### src/rtl/rvx_core_bus_arbiter.sv
// Merges the core's instruction and data buses onto one shared memory port.
// The fetch and the load/store of a group are served in turn, and both responses are released in the same cycle.
module rvx_core_bus_arbiter #(
  parameter bit IBUS_FIRST = 1'b0
) (
  input  logic        clock,
  input  logic        reset_n,
  input  logic [31:0] ibus_address,
  input  logic        ibus_rrequest,
  output logic [31:0] ibus_rdata,
  output logic        ibus_rresponse,
  input  logic [31:0] dbus_address,
  input  logic        dbus_rrequest,
  input  logic        dbus_wrequest,
  input  logic [31:0] dbus_wdata,
  input  logic [3:0]  dbus_wstrobe,
  output logic [31:0] dbus_rdata,
  output logic        dbus_rresponse,
  output logic        dbus_wresponse,
  output logic [31:0] mem_address,
  output logic        mem_rrequest,
  output logic        mem_wrequest,
  output logic [31:0] mem_wdata,
  output logic [3:0]  mem_wstrobe,
  input  logic [31:0] mem_rdata,
  input  logic        mem_rresponse,
  input  logic        mem_wresponse,
  output logic [1:0]  dbg_state
);

  // Every bus follows one handshake: a request holds its address and data
  // stable until the matching response. The response arrives one or more
  // cycles after the request is first presented. dbg_state: 0=IDLE,
  // 1=SERVE_A, 2=SERVE_B.
  typedef enum logic [1:0] {
    IDLE    = 2'd0,
    SERVE_A = 2'd1,
    SERVE_B = 2'd2
  } state_t;

  state_t      state;
  logic        pend_i;
  logic        pend_d;
  logic        d_is_write;
  logic [31:0] buf_rdata;

  logic new_i, new_d, new_w, new_first_d;
  logic both, cur_is_d, cur_done, last_member;
  logic release_now, advance, accept;
  logic fwd_en, fwd_is_d, fwd_w;

  assign new_i       = ibus_rrequest;
  assign new_d       = dbus_rrequest | dbus_wrequest;
  assign new_w       = dbus_wrequest;
  assign new_first_d = new_d && (!new_i || !IBUS_FIRST);
  assign both        = pend_i & pend_d;

  always_comb begin
    cur_is_d = 1'b0;
    case (state)
      SERVE_A: cur_is_d = pend_d && (!pend_i || !IBUS_FIRST);
      SERVE_B: cur_is_d = IBUS_FIRST;
      default: cur_is_d = 1'b0;
    endcase
  end

  // Only the response matching the served access counts; the other is ignored.
  assign cur_done    = reset_n && (state != IDLE) &&
                       ((cur_is_d && d_is_write) ? mem_wresponse : mem_rresponse);
  assign last_member = (state == SERVE_B) || !both;
  assign release_now = cur_done && last_member;
  assign advance     = cur_done && (state == SERVE_A) && both;
  assign accept      = reset_n && ((state == IDLE) || release_now);

  // Forwarding uses only master inputs, which are held stable while pending.
  always_comb begin
    fwd_en   = 1'b0;
    fwd_is_d = 1'b0;
    fwd_w    = 1'b0;
    if (accept) begin
      fwd_en   = new_i | new_d;
      fwd_is_d = new_first_d;
      fwd_w    = new_w;
    end else if (advance) begin
      fwd_en   = 1'b1;
      fwd_is_d = IBUS_FIRST;
      fwd_w    = d_is_write;
    end else if (reset_n && (state != IDLE)) begin
      fwd_en   = 1'b1;
      fwd_is_d = cur_is_d;
      fwd_w    = d_is_write;
    end
  end

  assign mem_rrequest = fwd_en && !(fwd_is_d && fwd_w);
  assign mem_wrequest = fwd_en && fwd_is_d && fwd_w;
  assign mem_address  = !fwd_en ? 32'd0 : (fwd_is_d ? dbus_address : ibus_address);
  assign mem_wdata    = mem_wrequest ? dbus_wdata : 32'd0;
  assign mem_wstrobe  = mem_wrequest ? dbus_wstrobe : 4'd0;

  assign ibus_rresponse = release_now && pend_i;
  assign dbus_rresponse = release_now && pend_d && !d_is_write;
  assign dbus_wresponse = release_now && pend_d && d_is_write;

  // The member finishing last passes mem_rdata through; the earlier one comes from the buffer.
  assign ibus_rdata = (release_now && both && cur_is_d)  ? buf_rdata : mem_rdata;
  assign dbus_rdata = (release_now && both && !cur_is_d) ? buf_rdata : mem_rdata;

  always_ff @(posedge clock) begin
    if (!reset_n) begin
      state      <= IDLE;
      pend_i     <= 1'b0;
      pend_d     <= 1'b0;
      d_is_write <= 1'b0;
      buf_rdata  <= 32'd0;
    end else if (accept) begin
      pend_i     <= new_i;
      pend_d     <= new_d;
      d_is_write <= new_w;
      state      <= (new_i | new_d) ? SERVE_A : IDLE;
    end else if (advance) begin
      buf_rdata <= mem_rdata;
      state     <= SERVE_B;
    end
  end

  assign dbg_state = state;

endmodule
### config.mk
export PLATFORM = asap7
export DESIGN_NAME = rvx_core_bus_arbiter
export DESIGN_NICKNAME = d
export VERILOG_FILES = /design/src/rtl/rvx_core_bus_arbiter.sv
export SDC_FILE = /design/constraint.sdc
export NUM_CORES = 1
export LEC_CHECK = 0
export BUFFER_PORTS_ARGS = -buffer_cell BUFx2_ASAP7_75t_R
export CAP_MARGIN = 20
export CORE_UTILIZATION = 41
export CORNER = TC
export DETAILED_ROUTE_END_ITERATION = 16
export PLACE_DENSITY = 0.8
export SETUP_SLACK_MARGIN = 15.0
export SLEW_MARGIN = 20
export SYNTH_ARGS = -nofsm -noshare
export SYNTH_HDL_FRONTEND = slang
export SYNTH_SLANG_ARGS = --single-unit
### constraint.sdc
# times in ps, capacitances in fF
create_clock -name clock -period 300 [get_ports clock]
set_input_delay 30 -clock clock [delete_from_list [all_inputs] [get_ports clock]]
set_output_delay 30 -clock clock [all_outputs]
set_load 1 [all_outputs]
==> results of run 1 <==
[critical path: cells and delay by family, from the launching register on]
kind / cells / cell delay (ps)
buffers and inverters: 3 / 71
and+or+nand+nor: 2 / 45
AOI/OAI and AO/OA: 3 / 92
DFF: 1 / 74
[sequential cells by signal (all words and copies together) (netlist names)]
| signal | flops |
|---|---|
| pend_d | 1 |
| buf_rdata | 32 |
| d_is_write | 1 |
| dbg_state | 2 |
| pend_i | 1 |
[routing by layer]
layer	global-route usage, %	wire length (microns)
M2	22.8	583
M4	4.39	210
M7	0	0
M3	21.8	805
M6	0	0
M5	5.06	144
[layout by cell type (no fill, tap or decap), types with 2 or more instances in the layout]
| master | Yosys | final |
|---|---|---|
| OA21x2 | 3 | 3 |
| OA211x2 | 64 | 64 |
| BUFx4 | 0 | 5 |
| BUFx2 | 66 | 191 |
| AND3x4 | 0 | 8 |
| BUFx4f | 0 | 2 |
| OAI21x1 | 3 | 3 |
| AND2x4 | 0 | 3 |
| OR4x2 | 0 | 2 |
| OA31x2 | 33 | 33 |
| AO21x1 | 66 | 66 |
| DFFHQNx1 | 37 | 35 |
| INVx2 | 1 | 2 |
| BUFx12f | 3 | 4 |
| NOR2x2 | 2 | 3 |
| AND3x2 | 27 | 19 |
| DFFHQNx2 | 0 | 2 |
| BUFx6f | 4 | 40 |
| INVx1 | 36 | 35 |
| NAND2x1 | 37 | 33 |
| AOI21x1 | 3 | 3 |
| NAND2x2 | 2 | 6 |
| AND3x1 | 43 | 43 |
| AND4x1 | 4 | 4 |
| AND2x2 | 6 | 3 |
| BUFx3 | 13 | 113 |
[stage by stage]
stage          setup slack [ps]  hold WS (ps)  utilization, %  total power (W)
5_1_grt                   -82.1          2.49            63.9         0.000549
3_5_place_dp              -14.4          58.9            58.4         0.000383
6_report                  -76.4          4.77            63.9         0.000533
3_3_place_gp              -10.4          59.0            58.4         0.000380
2_1_floorplan              1.84          30.3               -         0.000302
4_1_cts                   -69.7          2.86            62.4         0.000525
[power breakdown]
part / internal, W / leakage (nW) / switching, W / total [W]
Combinational: 0.000149 / 79.7 / 0.000106 / 0.000255
Clock: 0.0000726 / 1.52 / 0.0000520 / 0.000125
Sequential: 0.000150 / 8.24 / 0.00000394 / 0.000154
[how the worst max path moves through the flow]
stage / cells after the start / slack (ps) / end
finish: 8 / -76 / mem_wdata[3]
global route: 7 / -82 / mem_wdata[24]
CTS: 7 / -70 / mem_address[7]
detailed placement: 7 / -14 / mem_wdata[20]
global placement: 7 / -10 / mem_wstrobe[3]
floorplan: 7 / 2 / mem_wdata[10]
[logic make-up (layout without fill, tap and decap cells)]
logic type / after synthesis / count (layout) / synth area share [%]
buffers and inverters: 124 / 394 / 16.8
DFF: 37 / 37 / 20.0
and+or+nand+nor: 129 / 130 / 22.5
AOI/OAI and AO/OA: 175 / 175 / 40.7
[what timing repair did]
item / CTS / global route
hold endpoints to repair: 1 / 0
hold buffers: 1 / 0
setup endpoints to repair: 138 / 139
setup buffers: 7 / 2
gates cloned: 9 / 3
pin swaps: 13 / 26
gates resized for setup: 95 / 57
[final cells by class]
class,count,area [sq um]
Fill cell,650,46.7
Tap cell,84,2.45
Multi-Input combinational cell,305,35.6
Clock buffer,8,1.14
Sequential cell,37,10.8
Timing Repair Buffer,348,30.7
Inverter,38,1.74
==> metrics.yaml, run 1 <==
r2r_slack_ps: -9
path_cells: "BUFx6f > NOR2x2 > OA21x2 > OA31x2 > OA221x2 > BUFx12f > AND3x1 > BUFx3"
clock-root-buffer: "BUFx4"
drv_cap: 0
die-area_sq_um: 181
grt_max_degree: 34
reg2reg_from: "pend_d$_SDFFE_PN0P_"
violations: "setup timing"
clock_path_buffers: 2
dr.pass1.iters: 4
status: "finished, violations left"
worst-slew-pin-transition_ps: 98.8
dp_hpwl_mm: 1.35
setup_tns_ps: -7232
io_buffers: 277
drcViolationCount: 0
rsz0062_at_grt: "yes"
die_h_microns: 13.5
ys_top_cells_by_area: "DFFHQNx1, OA211x2, OA31x2, AO21x1, BUFx2"
clk_latency_ps: 55
crit_fanout: 30
grt_pass1_vias: 5464
min-delay-path-class: "in -> reg"
power_leakage_nw: 89.5
cts.sinks: 37
clk_pin_slew_worst_paths_ps: 25
ys_seq_area_share_pct: 20.0
cts_max_level: 2
max_clock_freq_ghz: 2.66
timing.final.ws_setup_ps: -76.4
grt_pass1_wl_mm: 2.62
cpPeakStageDelay_ps: 74
drtIter0Drc: 137
end_kind: "primary output"
crit_arrival_ps: 346
vias: 5694
syn_avg_cell_area_sq_um: 0.116
grt_overflow: 0
wl_per_cell_microns: 2.13
hold_viol: 0
design_area_sq_um: 82.5
async_flop_share_pct: 0
synth_top_cell_by_area: "DFFHQNx1"
antenna_cells: 0
setup_viol: 133
fp.coreArea_sq_um: 129
required_ps: 270
num-nets-final: 874
startpoint_type: "register"
syn_to_final_growth_pct: 53.0
cts_tree: "done"
syn_inst: 465
grt_use_total_pct: 11.1
fin_cells: 820
reg2reg_to: "buf_rdata[6]$_SDFFE_PN0P_"
critPathLaunch: "pend_d$_SDFFE_PN0P_"
syn-num-nets: 604
cts_buffers: 5
vdd_ir_drop_max_mv: 3.12
ant_nets: 0
hold-path-cell-count: 2
hold_start: "mem_rdata[20]"
viasPerCell: 6.94
post-route-min-period_ps: 376
fp-row-count: 42
syn_area_sq_um: 53.9
power.density_mw_per_mm2: 6460
worstHoldEndpoint: "buf_rdata[20]$_SDFFE_PN0P_"
yosys-top-cells-count: "AO21x1, BUFx2, OA211x2, AND3x1"
drv_slew: 0
synth.ff_latch_count: 37
critical_path.slowest_cell: "DFFHQNx2"
fin_skew_ps: 2.41
relSlewSlack_pct: 69.1
synth_top_cell_area_share_pct: 20.0
reg2regPathDepth: 9
finalCritPeriodShare_pct: 125
synth.distinct_cells: 31
initial_core_util_pct: 41.7
synthFlopType: "DFFHQNx1"
place_area_sq_um: 75.4
place.gp.congestion: 0.617
dpl.cell_count: 790
yosys_warnings: 1
path_class: "reg -> out"
routed_wirelength_mm: 1.74
drive_above_1_share_pct: 69.2
ios: 278
die_width_microns: 13.5
Note: power is estimated with default switching activity, not from simulation.
==> inputs of run 2 (changes only) <==
--- a/config.mk
+++ b/config.mk
@@ -9,6 +9,7 @@
 export CAP_MARGIN = 20
 export CORE_UTILIZATION = 41
 export CORNER = TC
+export CTS_BUF_LIST = BUFx8_ASAP7_75t_R
 export DETAILED_ROUTE_END_ITERATION = 16
 export PLACE_DENSITY = 0.8
 export SETUP_SLACK_MARGIN = 15.0
==> metrics.yaml, run 2 (synthesis gave the netlist of run 1 again) <==
wl_per_cell_microns: 2.14  # was 2.13 microns
dpl.cell_count: 790  # unchanged
dp_hpwl_mm: 1.35  # unchanged
reg2reg_to: "buf_rdata[1]$_SDFFE_PN0P_"  # was buf_rdata[6]$_SDFFE_PN0P_
grt_pass1_wl_mm: 2.58  # was 2.62 mm
highest_layer: "M5"  # unchanged
path_cells: "BUFx6f > NAND2x2 > AND2x4 > AND4x1 > BUFx6f > NAND2x2 > BUFx6f > AO21x1 > BUFx3"  # was BUFx6f > NOR2x2 > OA21x2 > OA31x2 > OA221x2 > BUFx12f > AND3x1 > BUFx3
clock_path_buffers: 2  # unchanged
timing.final.ws_setup_ps: -66.0  # was -76.4 ps
status: "finished, violations left"  # unchanged
drv_cap: 0  # unchanged
post-route-min-period_ps: 366  # was 376 ps
cts_tree: "done"  # unchanged
num-nets-final: 882  # was 874
min-delay-path-class: "in -> reg"  # unchanged
io_buffers: 277  # unchanged
rsz0062_at_grt: "yes"  # unchanged
end_kind: "primary output"  # unchanged
required_ps: 270  # about the same
regMostFlops: "buf_rdata"  # unchanged
critical_path.slowest_cell: "DFFHQNx1"  # was DFFHQNx2
ctsHoldBuffers: 0  # was 1
fin_cells: 828  # was 820
reg2regPathDepth: 11  # was 9
routed_wirelength_mm: 1.77  # was 1.74 mm
ios: 278  # unchanged
hold_viol: 0  # unchanged
hold_start: "ibus_rrequest"  # was mem_rdata[20]
holdWs_ps: 8.03  # was 4.77 ps
startpoint_type: "register"  # unchanged
grt_max_degree: 34  # unchanged
wl_m3_microns: 829  # was 805 microns
clock-root-buffer: "BUFx8"  # was BUFx4
drv_slew: 0  # unchanged
ant_nets: 0  # unchanged
setup_viol: 137  # was 133
reg2reg_from: "pend_d$_SDFFE_PN0P_"  # unchanged
fin_skew_ps: 1.76  # was 2.41 ps
power_leakage_nw: 95.5  # was 89.5 nW
grt_overflow: 0  # unchanged
mostFrequentLayoutCell: "BUFx2"  # unchanged
viasPerCell: 7.05  # was 6.94
crit_fanout: 17  # was 30
initial_core_util_pct: 41.7  # unchanged
die_h_microns: 13.5  # unchanged
vias: 5834  # was 5694
switching_share_pct: 30.6  # was 30.3%
fillers: 651  # was 650
seqPwrFrac_pct: 28.8  # about the same
crit_arrival_ps: 336  # was 346 ps
path_buf_inv: 4  # was 3
die_width_microns: 13.5  # unchanged
p_int_w: 0.000373  # was 0.000371 W
largest_reg_flops: 32  # unchanged
vdd_ir_drop_max_mv: 3.05  # was 3.12 mV
clk_pin_slew_worst_paths_ps: 16  # was 25 ps
fp-row-count: 42  # unchanged
antenna_cells: 0  # unchanged
crit_top_cell: "BUFx6f"
die-area_sq_um: 181  # unchanged
drcViolationCount: 0  # unchanged
drtIter0Drc: 116  # was 137
worstHoldEndpoint: "pend_i$_SDFFE_PN0P_"  # was buf_rdata[20]$_SDFFE_PN0P_
setup_tns_ps: -6388  # was -7232 ps
syn_to_final_growth_pct: 56.7  # was 53.0%
worst-slew-pin-transition_ps: 85.3  # was 98.8 ps
cts_buffers: 5  # unchanged
clk_latency_ps: 47  # was 55 ps
power.density_mw_per_mm2: 6360  # was 6460 mW/mm^2
dr.pass1.iters: 4  # unchanged
violations: "setup timing"  # unchanged
cpPeakStageDelay_ps: 64  # was 74 ps
final_cell_mix: "BUFx2, BUFx3, AO21x1"  # unchanged
fp.coreArea_sq_um: 129  # unchanged
drive_above_1_share_pct: 69.5  # was 69.2%
switchingPower_w: 0.000164  # was 0.000162 W
path_class: "reg -> out"  # unchanged
hold-path-cell-count: 2  # unchanged
finalCritPeriodShare_pct: 122  # was 125%
cts.sinks: 37  # unchanged
relSlewSlack_pct: 73.4  # was 69.1%
wl_m4_microns: 222  # was 210 microns
comb_power_share_pct: 48.1  # was 47.8%
r2r_slack_ps: -18  # was -9 ps
place.gp.congestion: 0.617  # unchanged
cp_top_family: "buffers and inverters"  # was compound AO/OA/AOI/OAI gates
wl_m2_microns: 577  # was 583 microns
p_clk_share_pct: 23.1  # was 23.4%
cts_max_level: 2  # unchanged
max_clock_freq_ghz: 2.73  # was 2.66 GHz
grt_pass1_vias: 5395  # was 5464
grt_use_total_pct: 10.8  # was 11.1%
-- run 2: changes by cell type in the layout (fill, tap and decap cells not counted), sizes merged --
cell | before | now
OR4 | 3 | 2
BUF | 356 | 363
INV | 38 | 40
-- run 2: power by group through the flow --
stage / logic [W] / registers [W] / clock network, W
2_1_floorplan: 0.000142 / 0.000160 / 0
3_3_place_gp: 0.000220 / 0.000160 / 0
3_5_place_dp: 0.000223 / 0.000160 / 0
4_1_cts: 0.000248 / 0.000155 / 0.000125
5_1_grt: 0.000268 / 0.000155 / 0.000130
6_report: 0.000259 / 0.000155 / 0.000124
-- run 2: final cells by class --
class / count / area (sq um) / share of cell area [%]
Clock buffer: 6 / 1.05 / 1.24
Inverter: 38 / 1.74 / 2.05
Multi-Input combinational cell: 304 / 35.6 / 42.1
Clock inverter: 2 / 0.131 / 0.155
Timing Repair Buffer: 357 / 32.7 / 38.7
Tap cell: 84 / 2.45 / 2.90
Sequential cell: 37 / 10.8 / 12.8
-- run 2: timing repair --
action,CTS,global route
endpoints found under the hold margin,0,0
setup endpoints to repair,138,139
pin swaps,21,16
gates cloned,4,10
resized for setup,108,69
setup buffers,8,9
-- run 2: worst max-delay path by stage --
| stage | depth (start not counted) | startpoint | to |
|---|---|---|---|
| global route | 9 | dbg_state[1]$_SDFFE_PN0P_ | dbus_rdata[4] |
| finish | 9 | dbg_state[1]$_SDFFE_PN0P_ | dbus_rdata[4] |
| detailed placement | 7 | pend_d$_SDFFE_PN0P_ | mem_wdata[20] |
| floorplan | 7 | dbg_state[0]$_SDFFE_PN0P_ | mem_wdata[10] |
| global placement | 7 | pend_d$_SDFFE_PN0P_ | mem_wstrobe[3] |
| CTS | 7 | dbg_state[0]$_SDFFE_PN0P_ | mem_address[7] |
-- run 2: stage by stage --
step	setup WS [ps]	power, W	cell area (sq um)	utilization, %
2_1_floorplan	1.84	0.000302	54.9	-
3_3_place_gp	-10.4	0.000380	75.4	58.4
3_5_place_dp	-14.4	0.000383	75.4	58.4
4_1_cts	-58.9	0.000528	80.6	62.4
5_1_grt	-75.1	0.000552	84.5	65.4
6_report	-66.0	0.000538	84.5	65.4
-- run 2: worst register-to-register path: stages, from the launching register on --
cell and delay, ps:
DFFHQNx2 72, BUFx6f 26, NOR2x2 12, BUFx3 21, BUFx3 16, NAND2x1 7
OR4x2 53, BUFx6f 25, BUFx6f 18, BUFx12f 18, NAND2x1 10, OA211x2 28
-- run 2: per-layer routing --
metal	vias up	track usage, %
M7	-	0
M6	0	0
M5	0	4.80
M4	185	4.37
M3	518	21.6
M2	2939	22.1
M1	2192	-
==> inputs of run 3 (changes only) <==
--- a/config.mk
+++ b/config.mk
@@ -5,13 +5,15 @@
 export SDC_FILE = /design/constraint.sdc
 export NUM_CORES = 1
 export LEC_CHECK = 0
+export ABC_AREA = 1
 export BUFFER_PORTS_ARGS = -buffer_cell BUFx2_ASAP7_75t_R
 export CAP_MARGIN = 20
-export CORE_UTILIZATION = 41
+export CORE_ASPECT_RATIO = 1.25
+export CORE_UTILIZATION = 47
 export CORNER = TC
 export CTS_BUF_LIST = BUFx8_ASAP7_75t_R
 export DETAILED_ROUTE_END_ITERATION = 16
-export PLACE_DENSITY = 0.8
+export PLACE_DENSITY = 0.84
 export SETUP_SLACK_MARGIN = 15.0
 export SLEW_MARGIN = 20
 export SYNTH_ARGS = -nofsm -noshare
==> constraint.sdc (replaced) <==
# times in ps, capacitances in fF
create_clock -name clock -period 390 [get_ports clock]
set_input_delay 39 -clock clock [delete_from_list [all_inputs] [get_ports clock]]
set_output_delay 39 -clock clock [all_outputs]
set_load 1 [all_outputs]
==> metrics.yaml, run 3 <==
syn_to_final_growth_pct: 57.9  # was 56.7%
wl_m3_microns: 882  # was 829 microns
largest_reg_flops: 32  # unchanged
clk_pin_slew_worst_paths_ps: 15  # was 16 ps
final_cell_mix: "BUFx2, BUFx3, INVx1"  # was BUFx2, BUFx3, AO21x1
rsz0062_at_grt: "yes"  # unchanged
syn-num-nets: 612  # was 604
crit_fanout: 32  # was 17
design_area_sq_um: 94.0  # was 84.5 sq um
wl_m2_microns: 607  # was 577 microns
ys_top_cells_by_area: "DFFHQNx1, NOR3x2, NAND3x1, BUFx2, AOI21x1"  # was DFFHQNx1, OA211x2, OA31x2, AO21x1, BUFx2
ant_nets: 0  # unchanged
viasPerCell: 6.47  # was 7.05
die_h_microns: 14.6  # was 13.5 microns
drtIter0Drc: 72  # was 116
die_width_microns: 12.1  # was 13.5 microns
hold_viol: 0  # unchanged
finalCritPeriodShare_pct: 107
regMostFlops: "buf_rdata"  # unchanged
fin_skew_ps: 1.39  # was 1.76 ps
mostFrequentLayoutCell: "BUFx2"  # unchanged
wl_per_cell_microns: 2.18  # was 2.14 microns
synthFlopType: "DFFHQNx1"  # unchanged
power.density_mw_per_mm2: 4310  # was 6360 mW/mm^2
dr.pass1.iters: 4  # unchanged
final_util_pct: 75.7  # was 65.4%
drv_slew: 0  # unchanged
startpoint_type: "register"  # unchanged
die-area_sq_um: 176  # was 181 sq um
multi_input_area_sq_um: 44.7  # was 35.6 sq um
cts_max_level: 2  # unchanged
syn_area_sq_um: 59.5  # was 53.9 sq um
synth_top_cell_area_share_pct: 18.1  # was 20.0%
synth.distinct_cells: 26  # was 31
wl_m4_microns: 214  # was 222 microns
relSlewSlack_pct: 63.4  # was 73.4%
power_leakage_nw: 91.2  # was 95.5 nW
yosys.cell_count.top_type: "BUFx2"
grt_max_degree: 66  # was 34
setup_viol: 95  # was 137
violations: "setup timing"  # unchanged
io_buffers: 277  # unchanged
grt_overflow: 0  # unchanged
post-route-min-period_ps: 416
max_clock_freq_ghz: 2.40
clock_path_buffers: 2  # unchanged
clk_latency_ps: 47  # about the same
synth.ff_latch_count: 37  # unchanged
status: "finished, violations left"  # unchanged
num-nets-final: 890  # was 882
drive_above_1_share_pct: 64.0  # was 69.5%
r2r_slack_ps: 67  # was -18 ps
antenna_cells: 0  # unchanged
regArea_sq_um: 10.8  # about the same
cpPeakStageDelay_ps: 78  # was 64 ps
async_flop_share_pct: 0  # unchanged
drcViolationCount: 0  # unchanged
grt_use_total_pct: 12.1  # was 10.8%
ios: 278  # unchanged
timing.final.ws_setup_ps: -26.0  # was -66.0 ps
cts_tree: "done"  # unchanged
cts_buffers: 5  # unchanged
path_class: "reg -> out"  # unchanged
clock-root-buffer: "BUFx8"  # unchanged
yosys-top-cells-count: "BUFx2, INVx1, NOR2x1, AOI21x1, OAI21x1"  # was AO21x1, BUFx2, OA211x2, AND3x1
critical_path.slowest_cell: "DFFHQNx2"  # was DFFHQNx1
fp.coreArea_sq_um: 124  # was 129 sq um
path_buf_inv: 4  # unchanged
end_kind: "primary output"  # unchanged
dp_hpwl_mm: 1.26  # was 1.35 mm
syn_avg_cell_area_sq_um: 0.126  # was 0.116 sq um
drv_cap: 0  # unchanged
cp_top_family: "buffers and inverters"  # unchanged
syn_inst: 473  # was 465
vias: 5457  # was 5834
yosys_warnings: 1  # unchanged
vdd_ir_drop_max_mv: 2.91  # was 3.05 mV
min-delay-path-class: "in -> reg"  # unchanged
required_ps: 351  # was 270 ps
ys_seq_area_share_pct: 18.1  # was 20.0%
routed_wirelength_mm: 1.84  # was 1.77 mm
grt_pass1_wl_mm: 2.78  # was 2.58 mm
initial_core_util_pct: 48.0  # was 41.7%
worst-slew-pin-transition_ps: 117  # was 85.3 ps
path_cells: "NAND3x2 > BUFx6f > BUFx3 > NOR2x1 > OAI21x1 > AOI21x1 > BUFx10 > OAI21x1 > AOI21x1 > BUFx3"  # was BUFx6f > NAND2x2 > AND2x4 > AND4x1 > BUFx6f > NAND2x2 > BUFx6f > AO21x1 > BUFx3
fp-row-count: 46  # was 42
grt_pass1_vias: 5449  # was 5395
place.gp.congestion: 0.567  # was 0.617
cts.sinks: 37  # unchanged
crit_arrival_ps: 377  # was 336 ps
fillers: 555  # was 651
place_area_sq_um: 79.3  # was 75.4 sq um
synth_top_cell_by_area: "DFFHQNx1"  # unchanged
==> run 3: final timing paths <==
check	from	to	cells after the start
setup / recovery	dbg_state[1]$_SDFFE_PN0P_	mem_address[9]	10
hold / removal	mem_rdata[23]	buf_rdata[23]$_SDFFE_PN0P_	2
setup reg to reg	dbg_state[1]$_SDFFE_PN0P_	buf_rdata[17]$_SDFFE_PN0P_	9
hold reg to reg	buf_rdata[25]$_SDFFE_PN0P_	buf_rdata[25]$_SDFFE_PN0P_	2
==> run 3: per-stage QoR <==
stage               std cells  TNS [ps]  power (W)  setup slack (ps)  hold WS [ps]
floorplan                 473         0   0.000217              30.6          58.4
detailed placement        788         0   0.000273              8.60          77.6
finish                    843     -1255   0.000405             -26.0          26.0
global placement          788         0   0.000271              20.1          77.3
global route              843     -2662   0.000418             -38.0          24.0
CTS                       837     -1150   0.000396             -19.1          25.5
==> run 3: cell type report <==
type | instances | share of cell area, %
Multi-Input combinational cell | 308 | 47.6
Timing Repair Buffer | 344 | 34.2
Sequential cell | 37 | 11.5
Tap cell | 92 | 2.86
Inverter | 55 | 2.68
Clock buffer | 6 | 1.12
Clock inverter | 1 | 0.0931
==> run 3: logic make-up after synthesis <==
logic type,synth area share [%]
AO/OA/AOI/OAI,26.8
buffers and inverters,14.5
flip-flops,18.1
AND/OR/NAND/NOR,40.6
==> run 3: repair_timing <==
item	in CTS	in global routing
pin swaps	27	13
gates resized for setup	128	75
setup buffers	25	7
cloned	17	1
hold buffers	0	0
setup endpoints to repair	102	102
==> run 3: metal layers <==
metal  share of wire [%]  vias up  global-route usage (%)
M5                   7.1        0                    5.04
M4                    12      133                    5.37
M1                     -     2054                       -
M6                     0        0                       0
M3                    48      440                    24.2
M2                    33     2830                    24.5
M7                     0        -                       0
==> run 3: worst reg2reg max path, stage delays in order, from the launching register on <==
cell and delay, ps:
DFFHQNx2 78, AND2x4 32, NOR2x2 14, INVx1 12, AOI21x1 17, BUFx3 24
NAND2x1 15, BUFx6f 40, NAND2x1 48, OA211x2 30
==> run 3: where the power goes <==
| group | internal [W] | leakage (nW) | total (W) | switching, W |
|---|---|---|---|---|
| Combinational | 0.0000960 | 81.4 | 0.000197 | 0.000101 |
| Sequential | 0.000114 | 8.17 | 0.000116 | 0.00000174 |
| Clock | 0.0000534 | 1.53 | 0.0000924 | 0.0000389 |
| Total | 0.000264 | 91.2 | 0.000405 | 0.000141 |
